### config.mk
export PLATFORM = asap7
export DESIGN_NAME = gmii_tx_framer_flat
export DESIGN_NICKNAME = d
export VERILOG_FILES = /design/src/rtl/gmii_tx_framer_if.sv /design/src/rtl/gmii_tx_framer.sv /design/src/flat_wrapper.sv
export SDC_FILE = /design/constraint.sdc
export NUM_CORES = 1
export LEC_CHECK = 0
export ABC_CLOCK_PERIOD_IN_PS = 335
export BUFFER_PORTS_ARGS = -buffer_cell BUFx2_ASAP7_75t_R
export CAP_MARGIN = 20
export CORE_MARGIN = 1
export CORE_UTILIZATION = 62
export CORNER = TC
export CTS_BUF_LIST = BUFx16f_ASAP7_75t_R
export DETAILED_ROUTE_END_ITERATION = 16
export HOLD_SLACK_MARGIN = 15.0
export PLACE_DENSITY = 0.82
export SYNTH_ARGS = -nofsm -noshare
export SYNTH_HDL_FRONTEND = slang
export SYNTH_SLANG_ARGS = --single-unit
### constraint.sdc
# times in ps, capacitances in fF
create_clock -name GMII_TX_CLK -period 335 [get_ports GMII_TX_CLK]
set_clock_uncertainty 5 [all_clocks]
set_input_delay 16.75 -clock GMII_TX_CLK [delete_from_list [all_inputs] [get_ports GMII_TX_CLK]]
set_output_delay 16.75 -clock GMII_TX_CLK [all_outputs]
set_load 2 [all_outputs]
### src/rtl/gmii_tx_framer_if.sv
// Byte-wide AXI-Stream frame input of the GMII transmit framer.
// The source drives data/valid/last/user; the framer returns ready.
interface gmii_tx_framer_if;
  logic [7:0] S_TDATA;
  logic       S_TVALID;
  logic       S_TLAST;
  logic       S_TUSER;
  logic       S_TREADY;

  modport master (output S_TDATA, S_TVALID, S_TLAST, S_TUSER, input S_TREADY);
  modport slave  (input S_TDATA, S_TVALID, S_TLAST, S_TUSER, output S_TREADY);
endinterface

### src/rtl/gmii_tx_framer.sv
// GMII transmit framer: preamble, SFD, payload, zero pad, CRC-32 FCS and inter-frame gap.
// GMII outputs are registered, so each byte appears one cycle after the state that produces it.
module gmii_tx_framer #(
  parameter int PREAMBLE_LEN = 7,
  parameter int MIN_FRAME    = 60,
  parameter int IFG_BYTES    = 12
) (
  input  logic            GMII_TX_CLK,
  input  logic            SYNC_RST,
  gmii_tx_framer_if.slave s_axis,
  output logic            GMII_TX_EN,
  output logic            GMII_TX_ER,
  output logic [7:0]      GMII_TXD,
  output logic            TX_BUSY,
  output logic            FRAME_DONE,
  output logic            FRAME_ABORT
);
  localparam int          CNT_W    = 8;
  localparam int          BC_W     = $clog2(MIN_FRAME + 1);
  localparam logic [31:0] CRC_POLY = 32'hEDB88320;
  localparam logic [31:0] CRC_INIT = 32'hFFFFFFFF;

  typedef enum logic [2:0] {IDLE, PREAMBLE, SFD, DATA, PAD, FCS, IFG, DROP} state_e;

  state_e            state_q, state_d;
  logic [CNT_W-1:0]  cnt_q, cnt_d;
  logic [BC_W-1:0]   byte_cnt_q, byte_cnt_d, byte_cnt_inc;
  logic [31:0]       crc_q, crc_d, crc_inv;
  logic              tx_en_q, tx_en_d, tx_er_q, tx_er_d;
  logic              done_q, done_d, abort_q, abort_d;
  logic [7:0]        txd_q, txd_d;
  logic              beat_bad, pad_done;

  function automatic logic [31:0] crc_next(input logic [31:0] crc, input logic [7:0] data);
    logic [31:0] c;
    c = crc ^ {24'h0, data};
    for (int i = 0; i < 8; i++) c = c[0] ? ((c >> 1) ^ CRC_POLY) : (c >> 1);
    return c;
  endfunction

  // In DATA a missing beat (underrun) and an accepted errored beat both abort the frame.
  assign beat_bad     = !s_axis.S_TVALID || s_axis.S_TUSER;
  assign pad_done     = (int'(byte_cnt_q) + 1 >= MIN_FRAME);
  assign byte_cnt_inc = (byte_cnt_q == BC_W'(MIN_FRAME)) ? byte_cnt_q : byte_cnt_q + BC_W'(1);
  assign crc_inv      = ~crc_q;

  // NOTE: sequential state uses non-blocking assignments so every flop samples pre-edge values.
  always_ff @(posedge GMII_TX_CLK) begin
    if (SYNC_RST) begin
      state_q    <= IDLE;
      cnt_q      <= '0;
      byte_cnt_q <= '0;
      crc_q      <= CRC_INIT;
      tx_en_q    <= 1'b0;
      tx_er_q    <= 1'b0;
      txd_q      <= 8'h00;
      done_q     <= 1'b0;
      abort_q    <= 1'b0;
    end else begin
      state_q    <= state_d;
      cnt_q      <= cnt_d;
      byte_cnt_q <= byte_cnt_d;
      crc_q      <= crc_d;
      tx_en_q    <= tx_en_d;
      tx_er_q    <= tx_er_d;
      txd_q      <= txd_d;
      done_q     <= done_d;
      abort_q    <= abort_d;
    end
  end

  // NOTE: every combinational output gets a default first so no path can infer a latch.
  always_comb begin
    state_d = state_q;
    case (state_q)
      IDLE:     if (s_axis.S_TVALID) state_d = PREAMBLE;
      PREAMBLE: if (cnt_q == CNT_W'(PREAMBLE_LEN - 1)) state_d = SFD;
      SFD:      state_d = DATA;
      DATA: begin
        if (beat_bad)             state_d = (s_axis.S_TVALID && s_axis.S_TLAST) ? IFG : DROP;
        else if (s_axis.S_TLAST)  state_d = pad_done ? FCS : PAD;
      end
      PAD:      if (pad_done) state_d = FCS;
      FCS:      if (cnt_q == CNT_W'(3)) state_d = IFG;
      // A frame already waiting starts straight away so the gap stays exactly IFG_BYTES.
      IFG:      if (cnt_q == CNT_W'(IFG_BYTES - 1)) state_d = s_axis.S_TVALID ? PREAMBLE : IDLE;
      DROP:     if (s_axis.S_TVALID && s_axis.S_TLAST) state_d = IFG;
      default:  state_d = IDLE;
    endcase
  end

  always_comb begin
    cnt_d      = (state_d != state_q) ? '0 : cnt_q + CNT_W'(1);
    crc_d      = crc_q;
    byte_cnt_d = byte_cnt_q;
    tx_en_d    = 1'b0;
    tx_er_d    = 1'b0;
    txd_d      = 8'h00;
    done_d     = 1'b0;
    abort_d    = 1'b0;
    case (state_q)
      PREAMBLE: begin
        tx_en_d = 1'b1;
        txd_d   = 8'h55;
      end
      SFD: begin
        tx_en_d    = 1'b1;
        txd_d      = 8'hD5;
        crc_d      = CRC_INIT;
        byte_cnt_d = '0;
      end
      DATA: begin
        tx_en_d = 1'b1;
        if (beat_bad) begin
          tx_er_d = 1'b1;
          abort_d = 1'b1;
        end else begin
          txd_d      = s_axis.S_TDATA;
          crc_d      = crc_next(crc_q, s_axis.S_TDATA);
          byte_cnt_d = byte_cnt_inc;
        end
      end
      PAD: begin
        tx_en_d    = 1'b1;
        crc_d      = crc_next(crc_q, 8'h00);
        byte_cnt_d = byte_cnt_inc;
      end
      FCS: begin
        tx_en_d = 1'b1;
        txd_d   = crc_inv[{cnt_q[1:0], 3'b000} +: 8];
        done_d  = (cnt_q == CNT_W'(3));
      end
      default: ;
    endcase
  end

  assign s_axis.S_TREADY = (state_q == DATA) || (state_q == DROP);
  assign TX_BUSY         = (state_q != IDLE);
  assign GMII_TX_EN      = tx_en_q;
  assign GMII_TX_ER      = tx_er_q;
  assign GMII_TXD        = txd_q;
  assign FRAME_DONE      = done_q;
  assign FRAME_ABORT     = abort_q;
endmodule

### src/flat_wrapper.sv
// flat-port wrapper written by rule: the top's interface ports become plain ports
module gmii_tx_framer_flat 
#(
  parameter int PREAMBLE_LEN = 7,
  parameter int MIN_FRAME    = 60,
  parameter int IFG_BYTES    = 12
)
  (GMII_TX_CLK, SYNC_RST, GMII_TX_EN, GMII_TX_ER, GMII_TXD, TX_BUSY, FRAME_DONE, FRAME_ABORT, s_axis_S_TDATA, s_axis_S_TVALID, s_axis_S_TLAST, s_axis_S_TUSER, s_axis_S_TREADY);
  gmii_tx_framer_if s_axis_i ();
  input  logic GMII_TX_CLK;
  input  logic SYNC_RST;
  output logic GMII_TX_EN;
  output logic GMII_TX_ER;
  output logic [7:0] GMII_TXD;
  output logic TX_BUSY;
  output logic FRAME_DONE;
  output logic FRAME_ABORT;
  input wire logic [$bits(s_axis_i.S_TDATA)-1:0] s_axis_S_TDATA;
  input wire logic [$bits(s_axis_i.S_TVALID)-1:0] s_axis_S_TVALID;
  input wire logic [$bits(s_axis_i.S_TLAST)-1:0] s_axis_S_TLAST;
  input wire logic [$bits(s_axis_i.S_TUSER)-1:0] s_axis_S_TUSER;
  output wire logic [$bits(s_axis_i.S_TREADY)-1:0] s_axis_S_TREADY;
  assign s_axis_i.S_TDATA = s_axis_S_TDATA;
  assign s_axis_i.S_TVALID = s_axis_S_TVALID;
  assign s_axis_i.S_TLAST = s_axis_S_TLAST;
  assign s_axis_i.S_TUSER = s_axis_S_TUSER;
  assign s_axis_S_TREADY = s_axis_i.S_TREADY;
  gmii_tx_framer #(.PREAMBLE_LEN(PREAMBLE_LEN), .MIN_FRAME(MIN_FRAME), .IFG_BYTES(IFG_BYTES)) u_core (.GMII_TX_CLK(GMII_TX_CLK), .SYNC_RST(SYNC_RST), .s_axis(s_axis_i), .GMII_TX_EN(GMII_TX_EN), .GMII_TX_ER(GMII_TX_ER), .GMII_TXD(GMII_TXD), .TX_BUSY(TX_BUSY), .FRAME_DONE(FRAME_DONE), .FRAME_ABORT(FRAME_ABORT));
endmodule
==> results of run 1 <==
## cells in the mapped netlist (all sizes together) (4+ instances only)
cell	number	area [sq um]
XOR2	29	4.65
BUF	39	3.28
NOR2	13	1.20
AO21	40	3.50
OR2	10	0.875
OA21	18	1.84
INV	55	2.42
AOI21	7	0.816
DFFHQN	60	17.5
AO221	14	2.04
XNOR2	98	15.9
OA211	29	3.38
AND4	6	0.612
NAND3	6	0.962
AND2	24	2.10
AO32	4	0.467
AND3	14	1.22
AOI22	4	0.583
NAND2	38	3.32
OR3	25	2.19
OAI21	8	0.933
## layout make-up
cell class	instances	area, sq um	share of cell area
multi-input combinational	405	49.5	0.615
timing repair buffer	61	5.12	0.0636
tap	78	2.27	0.0283
clock buffer	10	3.21	0.0398
sequential	60	17.5	0.217
clock inverter	6	0.452	0.00561
inverter	55	2.42	0.0301
## flip-flops by register name, indices dropped and copies added (netlist names)
name and count:
u_core.FRAME_DONE 1, u_core.GMII_TXD 8, u_core.GMII_TX_EN 1, u_core.GMII_TX_ER 1
u_core.byte_cnt_q 6, u_core.cnt_q 8, u_core.crc_q 32, u_core.state_q 3
## worst register-to-register path, stage delays in order, from the launching register on
cell,delay [ps]
DFFHQNx1,64
BUFx3,35
INVx1,21
AND3x1,43
AND4x1,50
AOI211x1,15
OA211x2,52
AND2x2,28
## routing by layer
layer | part of all wire | up-vias | GRT usage | wire length [um]
M2 | 0.36 | 2853 | 0.282 | 567
M6 | 0 | 0 | 0 | 0
M3 | 0.50 | 373 | 0.239 | 785
M1 | - | 1928 | - | -
M4 | 0.13 | 35 | 0.0255 | 198
M7 | 0 | - | 0 | 0
M5 | 0.016 | 0 | 0.0248 | 25
## power breakdown
part	total [mW]	internal, mW	switching (mW)
sequential	0.219	0.217	0.00231
clock	0.318	0.211	0.108
combinational	0.109	0.0565	0.0528
total	0.647	0.484	0.163
## what timing repair did
action | CTS | global route
setup endpoints to repair | 0 | 0
hold buffers | 5 | 0
endpoints found under the hold margin | 5 | 0
gates resized for setup | 0 | 0
## worst paths after layout
check                                          start              endpoint  slack, ps  depth (start not counted)
worst min-delay path               s_axis_S_TDATA[3]    u_core.GMII_TXD[3]         18                          3
worst min register to register  u_core.byte_cnt_q[4]  u_core.byte_cnt_q[4]         66                          2
worst max-delay path               u_core.state_q[0]       u_core.cnt_q[1]         17                          7
worst max register to register     u_core.state_q[0]       u_core.cnt_q[1]         17                          7
## stage by stage
stage	util	power, mW
after floorplan	-	0.318
after global placement	0.672	0.329
after detailed placement	0.672	0.330
after CTS	0.708	0.647
after global routing	0.708	0.659
final	0.708	0.647
## cells by family (layout without fill, tap and decap cells)
group	after synthesis	count (layout)	synth area share
flops	60	60	0.241
buf+inv	94	132	0.0784
compound gates	138	138	0.221
simple gates	140	140	0.178
xor+xnor	127	127	0.282
==> impl_results.md, run 1 <==
- Most frequent cells in the layout: XNOR2x2 (88), DFFHQNx1 (60), INVx1 (54)
- Gr ovfl total: 0
- Clock-pin slew on the worst setup and hold paths: around 10 ps
- Placed cell areas: 76.5 sq um
- Dpl hpwl: between 1 and 1.5 mm
- Initial core utilization: 0.639
- Req. time, crit path: ~370 ps
- TritonRoute pass-1 iters: 4
- Drt wl/cell: 2.33 um
- Crit path launch type: register
- Finished Layout Cells: 675
- Rows: 39
- Initial DRC count: ~180
- Crit. End Element: register
- Area Growth Syn to Fin: 10.7%
- P_leak: approximately 84 nW
- Skew-Pair Late Insertion Delay: between 40 and 50 ps
- Post-synth cell types: 35
- Setup bufs post-CTS: 0
- FILL cells: 530
- Nets: between 600 and 700
- Sequential area share after synthesis: 0.241
- Core Region: ~110 sq um
- Setup WS post-layout: 16.9 ps
- DIE HEIGHT: approximately 13 um
- Crit-path cells: BUFx3 > INVx1 > AND3x1 > AND4x1 > AOI211x1 > OA211x2 > AND2x2
- Vias in the first global route: 4646
- Finished Cell Area: 80.5 sq um
- Ys Warns: 1
- RSZ-0062 raised after global routing: no
- CTS tree: built
- Slew Viols, Final: 0
- Place WS: between 20 and 25 ps
- Placed insts: 654
- Actual slew at the worst max-slew pin: between 200 and 250 ps
- Min-delay worst type: in -> reg
- GP Congestion: ~0.63
- Clk buf depth: 2
- Largest stage delay, worst path: ~64 ps
- Syn Inst Count: around 560
- Dominant synthesized flop cell: DFFHQNx1
- Via density: just under 8
- Register bit count reported by yosys: 60
- Clock root buffer: BUFx16f
- Wirelength, routed: roughly 1.6 mm
- Die X: ~13 um
- Fin crit share: 0.950
- CP Buf/Inv Count: 2
- Final setup viols: 0
- Post-detailed-route DRC marker count: 0
- MaxCap Viol Count: 0
- FMAX: between 3 and 4 GHz
- Net count after synthesis: roughly 570
- Sinks on Clock Net: 60
- Most common cell after layout, fill and taps aside: XNOR2x2
- Fin crit period: around 320 ps
- Ys async rst share: 0
- Syn Area/Cell: 0.130 sq um
- Share of cells above drive strength 1: 0.469
- Final hold violations: 0
- First-pass GRT wire length: ~2.4 mm
- Hold Slack: roughly 18 ps
- Synthesized area: 72.7 sq um
- Maximum vdd drop: between 0.007 and 0.008 V
- Slew Limit Headroom: 0.366
- Num ports: 27
- Largest net degree at the start of global routing: 25
- Slowest CP cell: DFFHQNx1
- Diode count: 0
- Routed Antenna Nets: 0
- IO buf count: 26
- Status: finished, final reports clean
- CTS buffer count: 9
- Via Count: approximately 5.2k
- Worst setup path category: reg -> reg
- Crit Path Max Fanout: 8
- Family with the most delay on the worst path: simple AND/OR/NAND/NOR gates
- H-Tree Depth: 3
- Crit path arrival time: between 300 and 400 ps
- Tot GR Track Use: 0.118
- Die area: 165 sq um
- P per Cell Area: 8040 mW/mm^2
- Setup TNS: 0 ps
Note: power is estimated with default switching activity, not from simulation.
==> inputs of run 2 (changes only) <==
==> constraint.sdc (replaced) <==
# times in ps, capacitances in fF
create_clock -name GMII_TX_CLK -period 335 [get_ports GMII_TX_CLK]
set_clock_uncertainty 5 [all_clocks]
set_input_delay 67 -clock GMII_TX_CLK [delete_from_list [all_inputs] [get_ports GMII_TX_CLK]]
set_output_delay 67 -clock GMII_TX_CLK [all_outputs]
set_load 2 [all_outputs]
==> impl_results.md, run 2 (same netlist as run 1, synthesis figures left out) <==
- Wire length on M2: 556 um (was 567 um)
- Routed Antenna Nets: 0 (unchanged)
- Reg2reg path depth: 8 (was 7)
- Routed length on M3: 765 um (was 785 um)
- IO buf count: 26 (unchanged)
- Clock-pin slew on the worst setup and hold paths: 11 ps (was 10 ps)
- Req. time, crit path: 361 ps (was 371 ps)
- Drt wl/cell: 2.31 um (was 2.33 um)
- MaxCap Viol Count: 0 (unchanged)
- H-Tree Depth: 3 (unchanged)
- Wirelength, routed: 1.56 mm (was 1.58 mm)
- Via density: 7.58 (was 7.69)
- Num ports: 27 (unchanged)
- Min-delay worst type: in -> reg (unchanged)
- Crit Path Max Fanout: 17 (was 8)
- Most frequent cells in the layout: XNOR2x2 (88), DFFHQNx1 (60), INVx1 (55) (was XNOR2x2 (88), DFFHQNx1 (60), INVx1 (54))
- Sinks on Clock Net: 60 (unchanged)
- Die area: 165 sq um (unchanged)
- Rows: 39 (unchanged)
- Slew Viols, Final: 0 (unchanged)
- Clk buf depth: 2 (unchanged)
- Max reg flops: 32 (unchanged)
- TritonRoute pass-1 iters: 4 (unchanged)
- Min-delay src: SYNC_RST (was s_axis_S_TDATA[3])
- WHS Path Cells: 2 (was 3)
- Initial core utilization: 0.639 (unchanged)
- Die X: 12.8 um (unchanged)
- R2r setup slk: 11 ps (was 17 ps)
- Area Growth Syn to Fin: 11.0% (was 10.7%)
- Skew-Pair Late Insertion Delay: 48 ps (was 47 ps)
- Actual slew at the worst max-slew pin: 121 ps (was 203 ps)
- CTS buffer count: 9 (unchanged)
- Vias in the first global route: 4577 (was 4646)
- P_leak: 85.0 nW (was 84.3 nW)
- Resize count post-CTS: 0 (unchanged)
- GP Congestion: 0.601 (was 0.630)
- Gr ovfl total: 0 (unchanged)
- Crit. End Element: register (unchanged)
- Final setup viols: 0 (unchanged)
- Hold_buf cts: 0 (was 5)
- Top reg by flops: u_core.crc_q (unchanged)
- Crit path launch type: register (unchanged)
- Clock root buffer: BUFx16f (unchanged)
- Most common cell after layout, fill and taps aside: XNOR2x2 (unchanged)
- Via Count: 5134 (was 5189)
- Maximum vdd drop: 0.00709 V (was 0.00717 V)
- DIE HEIGHT: 12.8 um (unchanged)
- P per Cell Area: 7970 mW/mm^2 (was 8040 mW/mm^2)
- First-pass GRT wire length: 2.42 mm (was 2.44 mm)
- Nets: 607 (was 605)
- RSZ-0062 raised after global routing: no (unchanged)
- Final Total Pwr: 0.643 mW (was 0.647 mW)
- FILL cells: 531 (was 530)
- Worst hold path endpoint: u_core.state_q[1] (was u_core.GMII_TXD[3])
- Initial DRC count: 144 (was 178)
- Final hold violations: 0 (unchanged)
- FMAX: 3.08 GHz (was 3.14 GHz)
- Share of cells above drive strength 1: 0.469 (about the same)
- Dpl hpwl: 1.16 mm (about the same)
- Core Region: 114 sq um (unchanged)
- Reg2Reg Capture Point: u_core.crc_q[10] (was u_core.cnt_q[1])
- Diode count: 0 (unchanged)
- Worst setup path category: reg -> reg (unchanged)
- Slew Limit Headroom: 0.623 (was 0.366)
- Tot GR Track Use: 0.117 (was 0.118)
- R2R Path Start: u_core.state_q[1] (was u_core.state_q[0])
- Finished Cell Area: 80.7 sq um (was 80.5 sq um)
- Crit path arrival time: 350 ps (was 354 ps)
- Placed cell areas: 77.1 sq um (was 76.5 sq um)
- Largest net degree at the start of global routing: 25 (unchanged)
- Fin crit period: 324 ps (was 318 ps)
- Fin crit share: 0.968 (was 0.950)
- Setup TNS: 0 ps (unchanged)
- Status: finished, final reports clean (unchanged)
- WL M4: 206 um (was 198 um)
- Post-detailed-route DRC marker count: 0 (unchanged)
- CTS tree: built (unchanged)
==> run 2: stage by stage <==
step | setup WS, ps | instances | hold slack (ps) | util
6_report | 10.8 | 677 | 35.2 | 0.710
5_1_grt | 0.738 | 677 | 34.0 | 0.710
4_1_cts | 14.2 | 676 | 36.7 | 0.709
3_5_place_dp | 5.28 | 660 | 65.9 | 0.678
3_3_place_gp | 7.94 | 660 | 64.2 | 0.678
2_1_floorplan | 22.2 | 559 | 62.3 | -
==> run 2: cell type report <==
type	count	area (sq um)	area share
inverter	55	2.42	0.0300
clock buffer	10	3.21	0.0397
tap	78	2.27	0.0282
sequential	60	17.5	0.217
multi-input combinational	405	49.5	0.614
timing repair buffer	63	5.42	0.0672
clock inverter	6	0.350	0.00434
==> run 2: critical path, cell delays in order (launching register included) <==
cell,delay (ps)
DFFHQNx1,63
BUFx3,33
NOR2x1,25
AND2x2,42
BUFx6f,33
NAND2x1,22
XNOR2x2,38
AO22x1,27
NAND2x1,11
==> run 2: worst max path at each step <==
stage	startpoint	end	slack, ps	cells after the start
3_5_place_dp	s_axis_S_TDATA[1]	u_core.crc_q[24]	5	7
3_3_place_gp	s_axis_S_TDATA[1]	u_core.crc_q[24]	8	7
4_1_cts	u_core.state_q[2]	u_core.cnt_q[1]	14	7
6_report	u_core.state_q[1]	u_core.crc_q[10]	11	8
5_1_grt	u_core.state_q[1]	u_core.crc_q[10]	0.7	8
2_1_floorplan	u_core.crc_q[0]	u_core.crc_q[19]	22	7
==> run 2: report_power, final <==
part / switching, mW / internal [mW]
sequential: 0.00252 / 0.217
clock: 0.105 / 0.208
combinational: 0.0533 / 0.0571
==> run 2: what timing repair did <==
item | in CTS | in global routing
setup buffers | 0 | 1
endpoints found under the setup margin | 0 | 4
hold endpoints to repair | 0 | 0
==> run 2: layer usage <==
metal	up-vias	global-route usage	share of wire
M1	1932	-	-
M2	2789	0.282	0.36
M3	377	0.232	0.49
M4	36	0.0270	0.13
M5	0	0.0273	0.022
M6	0	0	0
M7	-	0	0
==> inputs of run 3 (changes only) <==
Settings changed: CORE_UTILIZATION 62 to 60, PLACE_DENSITY 0.82 to 0.8.
==> impl_results.md, run 3 (same netlist as run 1, synthesis figures left out) <==
- Setup crit end: u_core.crc_q[12] (was u_core.crc_q[10])
- P_leak: 84.8 nW (was 85.0 nW)
- Final hold violations: 0 (unchanged)
- Area Growth Syn to Fin: 11.3% (was 11.0%)
- Tot GR Track Use: 0.115 (was 0.117)
- Hold_buf cts: 0 (unchanged)
- Most common cell after layout, fill and taps aside: XNOR2x2 (unchanged)
- Worst setup path category: reg -> reg (unchanged)
- Reg2reg path depth: 7 (was 8)
- Clock-pin slew on the worst setup and hold paths: 10 ps (was 11 ps)
- Wirelength, routed: 1.56 mm (about the same)
- Diode count: 0 (unchanged)
- Fin crit share: 0.973 (was 0.968)
- Resize count post-CTS: 0 (unchanged)
- Actual slew at the worst max-slew pin: 73.6 ps (was 121 ps)
- Crit. End Element: register (unchanged)
- IO buf count: 26 (unchanged)
- Placed cell areas: 76.8 sq um (was 77.1 sq um)
- Crit path launch type: register (unchanged)
- Maximum vdd drop: 0.00717 V (was 0.00709 V)
- Skew-Pair Late Insertion Delay: 48 ps (about the same)
- CTS tree: built (unchanged)
- Post-detailed-route DRC marker count: 0 (unchanged)
- Status: finished, final reports clean (unchanged)
- GP Congestion: 0.597 (was 0.601)
- Rows: 40 (was 39)
- Seq pwr share: 0.318 (was 0.342)
- Top reg by flops: u_core.crc_q (unchanged)
- Vias in the first global route: 4626 (was 4577)
- Final setup viols: 0 (unchanged)
- Finished Cell Area: 80.9 sq um (was 80.7 sq um)
- First-pass GRT wire length: 2.40 mm (was 2.42 mm)
- R2r setup slk: 9 ps (was 11 ps)
- Crit path arrival time: 353 ps (was 350 ps)
- Internal cell power: 0.524 mW (was 0.482 mW)
- H-Tree Depth: 3 (unchanged)
- Sinks on Clock Net: 60 (unchanged)
- Initial DRC count: 85 (was 144)
- Routed length on M3: 763 um (was 765 um)
- Net Sw Frac: 0.241 (was 0.250)
- Die area: 169 sq um (was 165 sq um)
- Nets: 602 (was 607)
- Max reg flops: 32 (unchanged)
- Setup bufs post-CTS: 0 (unchanged)
- Via density: 7.70 (was 7.58)
- Initial core utilization: 0.614 (was 0.639)
- Clock root buffer: BUFx16f (unchanged)
- TritonRoute pass-1 iters: 4 (unchanged)
- Gr ovfl total: 0 (unchanged)
- Net Switching: 0.166 mW (was 0.160 mW)
- Dpl hpwl: 1.14 mm (was 1.16 mm)
- Drt wl/cell: 2.31 um (about the same)
- Routed Antenna Nets: 0 (unchanged)
- Reg area: 17.5 sq um (unchanged)
- Combinational share of power: 0.162 (was 0.172)
- RSZ-0062 raised after global routing: no (unchanged)
- Die X: 13.0 um (was 12.8 um)
- Slew Viols, Final: 0 (unchanged)
- Multi-input logic area: 49.5 sq um (unchanged)
- Num ports: 27 (unchanged)
- Share of cells above drive strength 1: 0.465 (was 0.469)
- Setup TNS: 0 ps (unchanged)
- Slowest CP cell: DFFHQNx1 (unchanged)
- DIE HEIGHT: 13.0 um (was 12.8 um)
- CTS buffer count: 9 (unchanged)
- Req. time, crit path: 362 ps (was 361 ps)
- R2R Path Start: u_core.state_q[0] (was u_core.state_q[1])
- MaxCap Viol Count: 0 (unchanged)
- Crit. Startpoint: u_core.state_q[0] (was u_core.state_q[1])
- Crit Path Max Fanout: 36 (was 17)
- Core Region: 118 sq um (was 114 sq um)
- FILL cells: 553 (was 531)
- Slew Limit Headroom: 0.770 (was 0.623)
- Min-delay worst type: in -> reg (unchanged)
- Crit-path cells: NAND2x1 > NOR2x2 > AO21x1 > BUFx10 > OA211x2 > AO21x1 > NAND2x1 (was BUFx3 > NOR2x1 > AND2x2 > BUFx6f > NAND2x1 > XNOR2x2 > AO22x1 > NAND2x1)
- Clock power frac: 0.520 (was 0.487)
- Wire length on M2: 586 um (was 556 um)
- FMAX: 3.07 GHz (was 3.08 GHz)
- Clk buf depth: 2 (unchanged)
- Fin crit period: 326 ps (was 324 ps)
- Largest stage delay, worst path: 76 ps (was 63 ps)
- WL M4: 178 um (was 206 um)
- Reg2Reg Capture Point: u_core.crc_q[12] (was u_core.crc_q[10])
- Most frequent cells in the layout: XNOR2x2 (88), DFFHQNx1 (60), INVx1 (55) (unchanged)
- Via Count: 5191 (was 5134)
- P per Cell Area: 8530 mW/mm^2 (was 7970 mW/mm^2)
- Largest net degree at the start of global routing: 37 (was 25)
[run 3: per-layer routing]
| metal | vias to the layer above | global-route usage | part of all wire |
|---|---|---|---|
| M2 | 2858 | 0.277 | 0.38 |
| M6 | 0 | 0 | 0 |
| M4 | 30 | 0.0230 | 0.11 |
| M1 | 1924 | - | - |
| M5 | 0 | 0.0299 | 0.020 |
| M7 | - | 0 | 0 |
| M3 | 379 | 0.229 | 0.49 |
[run 3: critical path: cells and delay by family, from the launching register on]
family,cells,cell delay (ps)
AND/OR/NAND/NOR,3,77
flip-flops,1,76
buffers and inverters,1,31
AO/OA/AOI/OAI,3,106
[run 3: worst min path at each step]
stage                          from              endpoint  depth (start not counted)
2_1_floorplan  u_core.byte_cnt_q[4]  u_core.byte_cnt_q[4]                          2
3_3_place_gp   u_core.byte_cnt_q[4]  u_core.byte_cnt_q[4]                          2
3_5_place_dp   u_core.byte_cnt_q[4]  u_core.byte_cnt_q[4]                          2
4_1_cts                    SYNC_RST     u_core.state_q[1]                          2
5_1_grt                    SYNC_RST     u_core.state_q[1]                          2
6_report                   SYNC_RST     u_core.state_q[2]                          2
[run 3: area by class of cell]
class / instances / area share
tap: 80 / 0.0288
timing repair buffer: 58 / 0.0623
sequential: 60 / 0.216
inverter: 55 / 0.0299
multi-input combinational: 405 / 0.612
clock inverter: 4 / 0.00342
clock buffer: 12 / 0.0476
[run 3: power by group through the flow]
stage          combinational, mW  clock (mW)  sequential [mW]
2_1_floorplan             0.0947           0            0.223
3_3_place_gp               0.109           0            0.224
3_5_place_dp               0.110           0            0.224
4_1_cts                    0.111       0.359            0.220
5_1_grt                    0.115       0.368            0.220
6_report                   0.112       0.359            0.220
[run 3: metrics by stage]
step	util	hold WS (ps)	cells	total power, mW	setup slack, ps
global route	0.684	36.6	674	0.702	0.341
finish	0.684	36.0	674	0.690	9.12
global placement	0.649	64.0	658	0.333	11.7
CTS	0.684	35.4	674	0.689	13.8
detailed placement	0.649	66.7	658	0.334	7.45
floorplan	-	62.3	559	0.318	22.2
